### config.mk
export PLATFORM = ihp-sg13g2
export DESIGN_NAME = pipe_ex_mem_stage
export DESIGN_NICKNAME = d
export VERILOG_FILES = /design/src/rtl/pipe_ex_mem_stage.sv
export SDC_FILE = /design/constraint.sdc
export NUM_CORES = 1
export LEC_CHECK = 0
export ABC_AREA = 1
export BUFFER_PORTS_ARGS = -buffer_cell sg13g2_buf_1
export CORE_UTILIZATION = 54
export DETAILED_ROUTE_END_ITERATION = 12
export PLACE_DENSITY = 0.79
export SETUP_SLACK_MARGIN = 0.1
export SYNTH_ARGS = -nofsm -noshare
export SYNTH_HDL_FRONTEND = slang
export SYNTH_SLANG_ARGS = --single-unit
### constraint.sdc
create_clock -name clk -period 3.3 [get_ports clk]
set_clock_uncertainty 0.15 [all_clocks]
set_input_delay 0.66 -clock clk [delete_from_list [all_inputs] [get_ports clk]]
set_output_delay 0.66 -clock clk [all_outputs]
set_load 0.02 [all_outputs]
### src/rtl/pipe_ex_mem_stage.sv
// -----------------------------------------------------------------------------
// pipe_ex_mem_stage
//
// Execute stage plus the EX/MEM pipeline register of the 5-stage pipeline.
// Picks the ALU operands from the register file values, the EX/MEM result,
// the MEM/WB write-back value or the immediate. Runs the ALU and registers
// the result, the store data and the MEM/WB control into EX/MEM.
//
// Compile-time option:
//   MULDIV_EN - when defined, an iterative multiply/divide unit is built in.
//               It has a shift-add multiplier and a restoring divider, and it
//               does one step per cycle for 32 cycles. While it runs, it holds
//               stall high. When undefined, MUL/DIVU/REMU return 0 in a single
//               cycle and stall is tied low.
//
// Ports:
//   clk, clrn                      clock (rising edge), async active-low reset
//   EXwreg, EXm2reg, EXwmem        control from ID/EX
//   EXisStoreHazards               store data taken from forwarded MEMalu
//   EXselectAlua, EXselectAlub     operand source selects
//   EXaluc                         ALU operation
//   EXwn                           destination register
//   EXqa, EXqb, EXimmeOrSa         register operands, immediate / shift amount
//   wbdata                         MEM/WB write-back value (forwarding source)
//   MEMwreg, MEMm2reg, MEMwmem     registered control
//   MEMwn                          registered destination
//   MEMalu                         registered ALU result (forwarding source)
//   MEMstoreData                   registered store data
//   stall                          combinational; freezes PC, IF/ID and ID/EX
// -----------------------------------------------------------------------------
module pipe_ex_mem_stage (
    input  logic        clk,
    input  logic        clrn,
    input  logic        EXwreg,
    input  logic        EXm2reg,
    input  logic        EXwmem,
    input  logic        EXisStoreHazards,
    input  logic [1:0]  EXselectAlua,
    input  logic [1:0]  EXselectAlub,
    input  logic [3:0]  EXaluc,
    input  logic [4:0]  EXwn,
    input  logic [31:0] EXqa,
    input  logic [31:0] EXqb,
    input  logic [31:0] EXimmeOrSa,
    input  logic [31:0] wbdata,
    output logic        MEMwreg,
    output logic        MEMm2reg,
    output logic        MEMwmem,
    output logic [4:0]  MEMwn,
    output logic [31:0] MEMalu,
    output logic [31:0] MEMstoreData,
    output logic        stall
);

    localparam logic [3:0] ALU_ADD  = 4'b0000;
    localparam logic [3:0] ALU_SUB  = 4'b0001;
    localparam logic [3:0] ALU_AND  = 4'b0010;
    localparam logic [3:0] ALU_OR   = 4'b0011;
    localparam logic [3:0] ALU_XOR  = 4'b0100;
    localparam logic [3:0] ALU_LUI  = 4'b0101;
    localparam logic [3:0] ALU_SLL  = 4'b0110;
    localparam logic [3:0] ALU_SRL  = 4'b0111;
    localparam logic [3:0] ALU_SRA  = 4'b1000;
    localparam logic [3:0] ALU_SLT  = 4'b1001;
    localparam logic [3:0] ALU_SLTU = 4'b1010;
    localparam logic [3:0] ALU_NOR  = 4'b1011;
`ifdef MULDIV_EN
    localparam logic [3:0] ALU_MUL  = 4'b1100;
    localparam logic [3:0] ALU_DIVU = 4'b1101;
    localparam logic [3:0] ALU_REMU = 4'b1110;
`endif

    logic [31:0] alu_a;
    logic [31:0] alu_b;
    logic [31:0] store_data;
    logic [31:0] alu_comb;
    logic [31:0] alu_res;

    // Operand forwarding muxes. MEMalu is the registered value from the last
    // edge, so during a stall it forwards the held result.
    // NOTE: every always_comb output gets a default first so no path can infer a latch.
    always_comb begin
        alu_a = EXqa;
        case (EXselectAlua)
            2'b00:   alu_a = EXqa;
            2'b01:   alu_a = MEMalu;
            2'b10:   alu_a = wbdata;
            default: alu_a = {27'b0, EXimmeOrSa[4:0]};
        endcase
    end

    always_comb begin
        alu_b = EXqb;
        case (EXselectAlub)
            2'b00:   alu_b = EXqb;
            2'b01:   alu_b = MEMalu;
            2'b10:   alu_b = wbdata;
            default: alu_b = EXimmeOrSa;
        endcase
    end

    assign store_data = EXisStoreHazards ? MEMalu : EXqb;

    // Single-cycle ALU. The multiply/divide codes fall through to 0 here.
    // When the iterative unit is present, it supplies their result in DONE.
    always_comb begin
        alu_comb = 32'b0;
        case (EXaluc)
            ALU_ADD:  alu_comb = alu_a + alu_b;
            ALU_SUB:  alu_comb = alu_a - alu_b;
            ALU_AND:  alu_comb = alu_a & alu_b;
            ALU_OR:   alu_comb = alu_a | alu_b;
            ALU_XOR:  alu_comb = alu_a ^ alu_b;
            ALU_NOR:  alu_comb = ~(alu_a | alu_b);
            ALU_LUI:  alu_comb = {alu_b[15:0], 16'b0};
            ALU_SLL:  alu_comb = alu_b << alu_a[4:0];
            ALU_SRL:  alu_comb = alu_b >> alu_a[4:0];
            ALU_SRA:  alu_comb = $unsigned($signed(alu_b) >>> alu_a[4:0]);
            ALU_SLT:  alu_comb = {31'b0, $signed(alu_a) < $signed(alu_b)};
            ALU_SLTU: alu_comb = {31'b0, alu_a < alu_b};
            default:  alu_comb = 32'b0;
        endcase
    end

`ifdef MULDIV_EN
    typedef enum logic [1:0] {
        S_IDLE = 2'd0,
        S_BUSY = 2'd1,
        S_DONE = 2'd2
    } md_state_t;

    md_state_t   state;
    logic [4:0]  count;
    logic [3:0]  md_op;
    // Shared datapath registers:
    //   MUL : md_hi = product accumulator, md_lo = multiplier (shifts right),
    //         md_d = multiplicand (shifts left)
    //   DIV : md_hi = partial remainder, md_lo = dividend shifting out while
    //         quotient bits shift in, md_d = divisor
    logic [31:0] md_hi;
    logic [31:0] md_lo;
    logic [31:0] md_d;
    logic [31:0] step_hi;
    logic [31:0] step_lo;
    logic [32:0] rem_shift;
    logic        rem_fits;
    logic        is_muldiv;
    logic        md_start;

    assign is_muldiv = (EXaluc == ALU_MUL) || (EXaluc == ALU_DIVU) ||
                       (EXaluc == ALU_REMU);
    assign md_start  = (state == S_IDLE) && is_muldiv;

    // A restoring-divide step subtracts whenever the shifted remainder
    // reaches the divisor. With a zero divisor every step subtracts. This
    // gives an all-ones quotient and leaves the dividend as the remainder.
    always_comb begin
        step_hi   = md_hi;
        step_lo   = md_lo;
        rem_shift = {md_hi, md_lo[31]};
        rem_fits  = rem_shift >= {1'b0, md_d};
        if (md_op == ALU_MUL) begin
            step_hi = md_lo[0] ? md_hi + md_d : md_hi;
            step_lo = {1'b0, md_lo[31:1]};
        end else begin
            step_hi = rem_fits ? 32'(rem_shift - {1'b0, md_d}) : rem_shift[31:0];
            step_lo = {md_lo[30:0], rem_fits};
        end
    end

    // NOTE: sequential state uses non-blocking assignments only, so every
    // register sees pre-edge values regardless of statement order.
    always_ff @(posedge clk or negedge clrn) begin
        if (!clrn) begin
            state <= S_IDLE;
            count <= 5'd0;
        end else begin
            case (state)
                S_IDLE: begin
                    if (is_muldiv) begin
                        state <= S_BUSY;
                        count <= 5'd0;
                    end
                end
                S_BUSY: begin
                    count <= count + 5'd1;
                    if (count == 5'd31)
                        state <= S_DONE;
                end
                default: state <= S_IDLE;
            endcase
        end
    end

    // NOTE: the datapath registers have no reset. They are always loaded in
    // the IDLE cycle before being read, so clearing them would only add reset
    // fan-out.
    always_ff @(posedge clk) begin
        if (md_start) begin
            md_op <= EXaluc;
            md_hi <= 32'b0;
            md_lo <= (EXaluc == ALU_MUL) ? alu_b : alu_a;
            md_d  <= (EXaluc == ALU_MUL) ? alu_a : alu_b;
        end else if (state == S_BUSY) begin
            md_hi <= step_hi;
            md_lo <= step_lo;
            if (md_op == ALU_MUL)
                md_d <= {md_d[30:0], 1'b0};
        end
    end

    assign alu_res = (state == S_DONE) ? ((md_op == ALU_DIVU) ? md_lo : md_hi)
                                       : alu_comb;
    // Gated by clrn so that stall drops while reset is asserted. Otherwise a
    // muldiv code still sitting in ID/EX would hold it high.
    assign stall   = clrn && (md_start || (state == S_BUSY));
`else
    assign alu_res = alu_comb;
    assign stall   = 1'b0;
`endif

    // EX/MEM register. A stall inserts a bubble: the control bits and the
    // destination are cleared, and the data fields hold.
    always_ff @(posedge clk or negedge clrn) begin
        if (!clrn) begin
            MEMwreg      <= 1'b0;
            MEMm2reg     <= 1'b0;
            MEMwmem      <= 1'b0;
            MEMwn        <= 5'd0;
            MEMalu       <= 32'b0;
            MEMstoreData <= 32'b0;
        end else if (stall) begin
            MEMwreg      <= 1'b0;
            MEMm2reg     <= 1'b0;
            MEMwmem      <= 1'b0;
            MEMwn        <= 5'd0;
        end else begin
            MEMwreg      <= EXwreg;
            MEMm2reg     <= EXm2reg;
            MEMwmem      <= EXwmem;
            MEMwn        <= EXwn;
            MEMalu       <= alu_res;
            MEMstoreData <= store_data;
        end
    end

endmodule
After elaboration in Yosys (flattened, before gate mapping)

Cells that the tools add are included.

Add/sub/neg operators: 2
Magnitude comparators: 2
Equal/unequal tests: 15
Shift-type cells: 3
Muxes and demuxes: 4
Bitwise operators: 4
Reduce and logical (&&, ||, !) cells: 3

Operators with widths:

| operator           | number |
|---|---|
| $pmux 32 s12       | 1 |
| $pmux 32 s3        | 2 |
| $lt 32x32->1       | 2 |
| $add 32x32->32     | 1 |
| $and 32x32->32     | 1 |
| $mux 32            | 1 |
| $not 32->32        | 1 |
| $or 32x32->32      | 1 |
| $shl 32x5->32      | 1 |
| $shr 32x5->32      | 1 |
| $sshr 32x5->32     | 1 |
| $sub 32x32->32     | 1 |
| $xor 32x32->32     | 1 |
| $eq 4x3->1 const B | 4 |
| $eq 4x4->1 const B | 4 |
| $eq 4x2->1 const B | 2 |
| $eq 2x1->1 const B | 2 |
| $eq 2x2->1 const B | 2 |
| $eq 4x1->1 const B | 1 |
| $logic_not 2->1    | 2 |
| $logic_not 4->1    | 1 |

Bits in registers: 72
Input bits: 147
Output and inout bits: 73
Logic and storage cells: 39

Depth between registers and ports, before layout

Gate-level depths: netlist (run 1).

Depth in word-level cells: 5
Depth in mapped cells: 45
Mapped depth without buffers: 42

Least setup slack after synthesis (run 1)

OpenSTA, ideal clock, no wires.

Kind: input -> register
Start: input port EXselectAlub[1]
End: register MEMalu[31]
Setup time: 0.117 ns
Arrival time: 2.989 ns
Data required time: 3.033 ns
Slack: 0.043 ns
Cell stages on the path: 42
Buffers on the path: 6
Cells stage by stage: buf_8 nor2_2 buf_4 buf_8 nand2_1 and3_2 buf_2 inv_2 nor2_1 nor2_1 buf_1 and2_1 nand3_1 nand2_2 nand2_2 nand2_2 nand3_1 nand2_2 [6 not listed] nand2_2 nand2_2 nand2_2 nand2_2 nand2_2 nand2_2 nand2_2 nand2_2 nand2_2 nand2_2 nand2_2 nand2_2 nand2_2 nand2_2 nand2_2 xnor2_1 nand2_1 nand2_1

Cells in the longest elaborated chain, start to end: 5
Elaborated cells between the ends (all ways): 14
Those cells by class: add/sub: 2; eq/ne: 2; shift: 3; mux: 2; bitwise: 4; reduce/logical: 1

RTL lines:

| item                                                   | line | RTL |
|---|---|---|
| start: declaration                                     | 39   | `input logic [1:0] EXselectAlub,` |
| $eq 2x2->1, or another cell as far along               | 94   | `case (EXselectAlub)` |
| $pmux 32 s3 *                                          | 94   |  |
| branches (longest 2 deep; another with $sub 32x32->32) | --   |  |
| $pmux 32 s12 *                                         | 108  | `case (EXaluc)` |
| via alu_comb[31]                                       | 76   | `logic [31:0] alu_comb;` |
| end signal: assignment                                 | 242  | `MEMalu <= alu_res;` |
| end: declaration                                       | 50   | `output logic [31:0] MEMalu,` |

Mark *: on every way through the listed nets, which the timed path passes.

Worst setup path after layout (run 1)

Start: input port EXselectAlua[0]
End: register MEMalu[0]

Cells in the longest elaborated chain, start to end: 5
Elaborated cells between the ends (all ways): 16
Those cells by class: add/sub: 2; order compare: 2; eq/ne: 2; shift: 3; mux: 2; bitwise: 4; reduce/logical: 1

RTL lines:

| item                                                   | line | RTL |
|---|---|---|
| start: declaration                                     | 38   | `input logic [1:0] EXselectAlua,` |
| $eq 2x2->1, or another cell as far along               | 84   | `case (EXselectAlua)` |
| $pmux 32 s3 *                                          | 84   |  |
| branches (longest 2 deep; another with $sub 32x32->32) | --   |  |
| $pmux 32 s12 *                                         | 108  |  |
| via alu_comb[0]                                        | 76   |  |

Marked as above.

==> results.cfg, run 1 <==
[run_status]
status = finished, violations left
violations = fanout limit

[setup_path]
cp_slowest_stage_delay_ps = 150
critPathSlowestCell = nor2_2
end_kind = flop
critPathRequiredTime_ps = 3320
cp-start-kind = primary input
crit_type = in2reg
cp_data_arrival_time_ps = 3280
crit_top_cell = nand2_2
critPathMaxFanout = 6

[sta]
fin_crit_sh_pct = 98.7
fin_crit_ps = 3260
finalWorstSetupSlack_ps = 44.5
hold_viol = 0
rsz0062_at_grt = true
slew_violations = 0
hold_ws_ps = 192
tightest_slew_ps = 500
drv_fanout = 1
relSlewSlack_pct = 80.1
fmax_mhz = 307
setup-violations-final = 0

[cells_and_area]
area_growth_pct = 28.6
nNetsFinal = 2777
drive_above_1_share_pct = 8.50
diodes = 0

[synthesis]
ys_top_cells_by_area = dfrbpq_1 18%, nand2_1 16%, nor2_1 9.3%
synth_flop_cell = dfrbpq_1
ys_types = 36
synthTopCellsByCount = 434 x nand2_1, 258 x nor2_1, 177 x o21ai_1
synth.most_common_cell = nand2_1
synth_cells = 1964
syn_avg_cell_area_sq_um = 10.2
synth_seq_cells = 72
ys_seq_area_share_pct = 17.5
synth_warnings = 1
syn_area_sq_um = 20100
synth_top_area_cell = dfrbpq_1
yosys.area.top_type_share_pct = 17.5
synth_nets = 2111

[clock_tree]
cts-root-buf = buf_8
cts_tree = done
holdBufCountCts = 0
clk_pin_slew_ps = 30
htree_levels = 4
clk_path_buf_depth = 2
cts_sinks = 72
clk_latency_ps = 300
cts_buffers = 17

[detailed_routing]
vias_per_cell = 6.44
wl_per_cell_um = 27.4
drtAntennaViolNets = 0
drtIter0Drc = 1768
vias = 16980
wirelength_um = 72200
first_pass_iters = 5
post-route-drc-count = 0

[die]
fp.dieW_um = 228
num_rows = 50
dieArea_sq_um = 52000
core_area_sq_um = 36400
die_y_um = 228
nWellTaps = 0
initial_core_util_pct = 55.3
pin_count = 220

[placement]
dpl.hpwl_um = 60800
dp_slack_ps = -241
port_buffers = 218
gp_congestion = 0.716

[grt]
antenna_found_initial = 0
grt_pass1_wl_um = 106000
first_global_vias = 15357
grt_usage_pct = 17.7
overflow = 0
grt_max_degree = 17

[min_path]
min_path_type = reg2reg

[flow_run]
max-cap-violations = 0

[power]
peakVddDrop_mv = 6.87
power_density_nw_per_um2 = 191
p_leak_nw = 814
-- layer usage --
metal / global-route usage [%] / vias up / routed length [um]
Metal1: - / 7870 / -
Metal2: 41.1 / 7481 / 29600
Metal3: 27.4 / 1501 / 30800
Metal4: 3.23 / 128 / 10500
Metal5: 0.546 / - / 1370
-- kinds of logic after synthesis --
family                 share of synthesized area, %
AO/OA/AOI/OAI                                  20.6
XOR/XNOR                                      0.721
buffers and inverters                          12.5
flip-flops                                     17.5
multiplexers                                   3.52
other                                        0.0361
AND/OR/NAND/NOR                                45.1
-- registers in the layout (all words and copies together) (netlist names) --
name,cells
MEMwreg,1
MEMwmem,1
MEMm2reg,1
MEMstoreData,32
MEMwn,5
MEMalu,32
-- cell usage in the layout (no fill, tap or decap), types with 13 or more instances in the layout --
cell type  Yosys  routed
a21oi_1      114     111
a221oi_1      37      37
a22oi_1       73      73
and2_1        17      17
and3_1        44      43
buf_1        130     742
buf_16         2      19
buf_2          6      34
buf_8         12      13
dfrbpq_1      72      72
inv_1        167     175
mux2_1        39      39
nand2_1      434     423
nand2_2       80      91
nand2b_1      45      44
nand3_1      105     105
nand4_1       19      19
nor2_1       258     248
nor2_2        17      27
nor2b_1       14      14
nor3_1        22      21
nor4_1        19      17
o21ai_1      177     177
-- path summary, 6_finish.rpt --
kind | startpoint | endpoint | slack [ps] | depth (start not counted)
min in group asynchronous | clrn | MEMstoreData[2] | 580 | 1
worst min-delay path | MEMalu[31] | MEMstoreData[31] | 190 | 1
worst max-delay path | EXselectAlua[0] | MEMalu[0] | 40 | 38
worst max register to register | MEMalu[0] | MEMalu[0] | 340 | 38
worst min register to register | MEMalu[31] | MEMstoreData[31] | 190 | 1
max in group asynchronous | clrn | MEMstoreData[28] | 1690 | 4
-- report_power, final --
| part | switching [mW] | total [mW] | internal (mW) |
|---|---|---|---|
| sequential | 0.0692 | 1.45 | 1.38 |
| clock | 0.350 | 1.08 | 0.733 |
| combinational | 1.53 | 2.42 | 0.892 |
| total | 1.95 | 4.95 | 3.00 |
-- critical path: cells and delay by family --
| family | cells | cell delay [ps] |
|---|---|---|
| AOI/OAI and AO/OA | 2 | 150 |
| and+or+nand+nor | 34 | 2290 |
| buffers and inverters | 2 | 180 |
-- layout make-up --
type	count	area, sq um
Fill cell	1863	10500
Clock inverter	8	43.5
Sequential cell	72	3530
Multi-Input combinational cell	1552	14200
Clock buffer	17	749
Tie cell	1	7.26
Inverter	184	1080
Timing Repair Buffer	802	6270
-- timing repair --
action	in CTS	in global routing
endpoints found under the setup margin	6	18
setup buffers	2	24
pin swaps	1	28
gates resized for setup	5	48
gates cloned	0	0
-- through the flow --
step / TNS (ps) / power (mW) / instances / util, % / area [sq um]
floorplan: 0 / 2.81 / 1964 / - / 20100
global placement: -583 / 3.64 / 2585 / 67.6 / 24600
detailed placement: -1590 / 3.71 / 2585 / 67.6 / 24600
CTS: 0 / 4.81 / 2612 / 69.9 / 25400
global route: -588 / 5.17 / 2636 / 71.1 / 25900
finish: 0 / 4.95 / 2636 / 71.1 / 25900
Note: power is estimated with default switching activity, not from simulation.
==> run 2: changes to the inputs <==
BUFFER_PORTS_ARGS = -buffer_cell sg13g2_buf_4   (was -buffer_cell sg13g2_buf_1)
==> run 2 against run 1 <==
  * The flow still finishes with violations (fanout limit)
  * Worst hold slack got worse by 6.9 ps
  * Via count shrank 3.0%
  * Non-clock buffer count is 70 lower
  * Sequential power hardly changed
  * Wire length is 0.40% higher
  * Total power increased by 1.7%
  * Die area unchanged
  * Clock power hardly changed
  * First-iteration DRC count shrank 3.2%
  * Critical path type unchanged
  * Largest cell class unchanged
==> results.cfg, run 2 (synthesis results as in run 1) <==
[sta]
fin_crit_ps = 3300
relSlewSlack_pct = 83.1
slew_violations = 0
fin_crit_sh_pct = 99.9
hold_viol = 0
tightest_slew_ps = 423
drv_fanout = 1
fmax_mhz = 303
setup-violations-final = 0
rsz0062_at_grt = true

[detailed_routing]
wirelength_um = 72500
drtIter0Drc = 1711
first_pass_iters = 5
wl_per_cell_um = 28.3
drtAntennaViolNets = 0
vias = 16465
vias_per_cell = 6.42
post-route-drc-count = 0

[power]
p_leak_nw = 783
intPower_mw = 3.11
switching_share_pct = 38.2
peakVddDrop_mv = 4.40
comb_power_share_pct = 49.7
switching_power_mw = 1.93
power_density_nw_per_um2 = 188
pwr-share-clk_pct = 21.3
seq_power_share_pct = 28.9

[clock_tree]
cts-root-buf = buf_8
clk_pin_slew_ps = 30
cts_buffers = 17
cts_tree = done
clk_latency_ps = 320
clk_path_buf_depth = 2
cts_sinks = 72
htree_levels = 4

[setup_path]
critical_path_buf_inv_count = 14
crit_top_cell = nand2_2
end_kind = flop
cp_slowest_stage_delay_ps = 160
cpLargestDelayFamily = simple AND/OR/NAND/NOR gates
cp-start-kind = primary input
crit_type = in2reg
cp_data_arrival_time_ps = 3330
r2r_slack_ps = 240
critPathMaxFanout = 4
critPathRequiredTime_ps = 3330
critPathSlowestCell = nand3_1

[die]
core_area_sq_um = 36400
pin_count = 220
nWellTaps = 0
initial_core_util_pct = 55.3
num_rows = 50
die_y_um = 228
fp.dieW_um = 228
dieArea_sq_um = 52000

[flow_run]
max-cap-violations = 0

[cells_and_area]
fin_cells = 2566
final_cell_area_sq_um = 26700
layout_common_cells = 458 x buf_1, 428 x nand2_1, 254 x nor2_1
layout_commonest_cell = buf_1
drive_above_1_share_pct = 16.5
reg_top3 = MEMalu x32, MEMstoreData x32, MEMwn x5
area_growth_pct = 32.7
nNetsFinal = 2707
diodes = 0

[run_status]
status = finished, violations left
violations = fanout limit

[placement]
postPlaceCellArea_sq_um = 25600
dpl.hpwl_um = 62000
dp_cells = 2510
port_buffers = 218
gp_congestion = 0.736

[grt]
overflow = 0
grt_pass1_wl_um = 107000
grt_usage_pct = 17.9
grt_max_degree = 17
antenna_found_initial = 0
first_global_vias = 15077

[min_path]
min_path_type = reg2reg
-- run 2: cell count changes in the layout (fill, tap and decap cells not counted), sizes merged --
cell / delta
buf: -70
-- run 2: area by class of cell --
class | instances | area [sq um]
multi-input cells | 1552 | 14100
fillers | 1874 | 9660
repair buffers | 732 | 7200
flip-flops and latches | 72 | 3530
inverters | 184 | 1080
clock buffers | 17 | 749
clock inverters | 8 | 43.5
tie cells | 1 | 7.26
-- run 2: worst register-to-register path, delay by kind of cell (launching register included) --
family	cells	stage delay [ps]
AOI/OAI and AO/OA	4	410
buffers and inverters	12	840
DFF	1	180
and+or+nand+nor	18	1350
-- run 2: layer usage --
layer / vias to the layer above / routed length [um] / GRT usage, %
Metal1: 7747 / - / -
Metal2: 7323 / 30200 / 41.7
Metal3: 1286 / 31900 / 28.7
Metal4: 109 / 9180 / 2.25
Metal5: - / 1180 / 0.492
-- run 2: final timing paths --
path,from,endpoint,cells after the start
setup / recovery,EXselectAlua[1],MEMalu[18],37
hold / removal,MEMalu[22],MEMstoreData[22],1
setup reg to reg,MEMalu[2],MEMalu[18],34
hold reg to reg,MEMalu[22],MEMstoreData[22],1
max in group asynchronous,clrn,MEMstoreData[29],4
min in group asynchronous,clrn,MEMalu[7],2
-- run 2: timing repair --
action                                  4_1_cts  5_1_grt
endpoints found under the setup margin        2       10
hold buffers                                  0        0
gates cloned                                  0        0
resized for setup                             2       26
setup buffers                                 0       31
pin swaps                                     2       24
-- run 2: power by group through the flow --
stage               Combinational [mW]  Clock, mW  Sequential, mW
floorplan                         1.28          0            1.53
global placement                  2.31          0            1.46
detailed placement                2.36          0            1.46
CTS                               2.38       1.08            1.46
global route                      2.67       1.13            1.47
finish                            2.50       1.07            1.46
-- run 2: metrics by stage --
step | worst slack [ps] | hold slack (ps) | power, mW | setup TNS, ps | utilization (%)
after floorplan | 52.8 | 202 | 2.81 | 0 | -
final | 2.39 | 185 | 5.04 | 0 | 73.5
after detailed placement | -201 | 186 | 3.83 | -1070 | 70.3
after CTS | 108 | 187 | 4.92 | 0 | 72.5
after global placement | -80.3 | 182 | 3.77 | -107 | 70.3
after global routing | -186 | 166 | 5.27 | -995 | 73.5
==> run 3: changes to the inputs <==
CORE_UTILIZATION = 39   (was 54)
CTS_BUF_LIST = sg13g2_buf_16   (was not set)
PLACE_DENSITY = not set   (was 0.79)
==> run 3 against run 2 <==
  * The flow still finishes with violations (fanout limit)
  * Wire length up 2.1%
  * Non-clock buffer count up 63
  * Sequential cell count unchanged
  * Final cell count up 2.5%
  * Register-to-register slack better by 100 ps
  * Cell area up 2.2%
  * Critical path type unchanged
==> results.cfg, run 3 (synthesis results as in run 1) <==
[clock_tree]
cts_tree = done
htree_levels = 4
cts_sinks = 72
cts-root-buf = buf_16
clk_pin_slew_ps = 30
clk_path_buf_depth = 2
cts_buffers = 17
clk_latency_ps = 240

[detailed_routing]
vias_per_cell = 6.13
drtIter0Drc = 1561
first_pass_iters = 5
wl_per_cell_um = 28.2
metal4WireLength_um = 6990
vias = 16128
metal2_length_um = 32700
metal3_wirelength_um = 33900
drtAntennaViolNets = 0
post-route-drc-count = 0
wirelength_um = 74000

[grt]
first_global_vias = 15210
grt_pass1_wl_um = 110000
grt_max_degree = 17
grt_usage_pct = 13.8
overflow = 0
antenna_found_initial = 0

[cells_and_area]
fill_cells = 3152
fin_cells = 2629
nNetsFinal = 2770
drive_above_1_share_pct = 16.4
area_growth_pct = 35.6
reg_top3 = MEMalu x32, MEMstoreData x32, MEMwn x5
layout_commonest_cell = buf_1
diodes = 0
final_cell_area_sq_um = 27300
layout_common_cells = 519 x buf_1, 421 x nand2_1, 255 x nor2_1
final_util_pct = 54.0

[sta]
hold_viol = 0
fin_crit_sh_pct = 98.3
rsz0062_at_grt = true
tightest_slew_ps = 570
tns_ps = 0
slew_violations = 0
hold_ws_ps = 192
finalWorstSetupSlack_ps = 54.6
setup-violations-final = 0
drv_fanout = 1
fin_crit_ps = 3250
fmax_mhz = 308
relSlewSlack_pct = 77.3

[flow_run]
max-cap-violations = 0

[run_status]
violations = fanout limit
status = finished, violations left

[power]
peakVddDrop_mv = 6.63
power.total_mw = 5.11
power_density_nw_per_um2 = 187
p_leak_nw = 1590

[placement]
dpl.hpwl_um = 64200
dp_slack_ps = -148
gp_congestion = 0.631
postPlaceCellArea_sq_um = 26000
port_buffers = 218
dp_cells = 2571

[setup_path]
crit_top_cell = nand2_2
critPathRequiredTime_ps = 3230
cp_data_arrival_time_ps = 3170
cp_slowest_stage_delay_ps = 180
end_kind = flop
crit_type = in2reg
critPathSlowestCell = a221oi_1
cp-start-kind = primary input
critPathMaxFanout = 6

[die]
core_area_sq_um = 50500
nWellTaps = 0
num_rows = 59
initial_core_util_pct = 39.8
pin_count = 220
fp.dieW_um = 262
dieArea_sq_um = 68700
die_y_um = 262

[min_path]
min_path_type = reg2reg
## run 3: changes by cell type in the layout (fill, tap and decap cells not counted), moves of 2 or more
cell,previous run,this run
nand2b_1,45,43
and3_2,4,2
buf_16,18,20
buf_1,458,519
nand2_1,428,421
and3_1,42,44
nand2_2,86,93
nand2b_2,0,2
## run 3: area by class of cell
class / instances / area (sq um) / share of cell area (%)
multi-input combinational: 1552 / 14200 / 51.9
timing repair buffer: 795 / 7720 / 28.3
sequential: 72 / 3530 / 12.9
inverter: 184 / 1080 / 3.95
clock buffer: 17 / 771 / 2.82
clock inverter: 8 / 43.5 / 0.160
tie: 1 / 7.26 / 0.0266
## run 3: final timing paths
kind | cells after the start | to | slack (ps) | from
max | 34 | MEMalu[26] | 50 | EXselectAlua[1]
min | 2 | MEMstoreData[4] | 190 | MEMalu[4]
max reg2reg | 31 | MEMalu[26] | 340 | MEMalu[0]
min reg2reg | 2 | MEMstoreData[4] | 190 | MEMalu[4]
max in group asynchronous | 4 | MEMalu[31] | 1770 | clrn
min in group asynchronous | 1 | MEMstoreData[20] | 520 | clrn
## run 3: routing by layer
layer,vias up,part of all wire (%),global-route usage (%)
Metal5,-,0.64,0.171
Metal4,39,9.4,1.03
Metal3,927,46,22.7
Metal2,7304,44,32.2
Metal1,7858,-,-
## run 3: worst max-delay path: cells and delay by family
kind,cells,cell delay [ps]
compound gates,5,580
buf+inv,2,170
simple gates,27,1750
## run 3: what timing repair did
action | CTS | global route
gates resized for setup | 0 | 37
hold buffers | 0 | 0
setup endpoints to repair | 0 | 15
setup buffers | 0 | 33
## run 3: power breakdown
group,internal (mW),total (mW),switching (mW)
logic,1.04,2.55,1.51
registers,1.38,1.46,0.0791
clock network,0.750,1.10,0.351
total,3.17,5.11,1.94
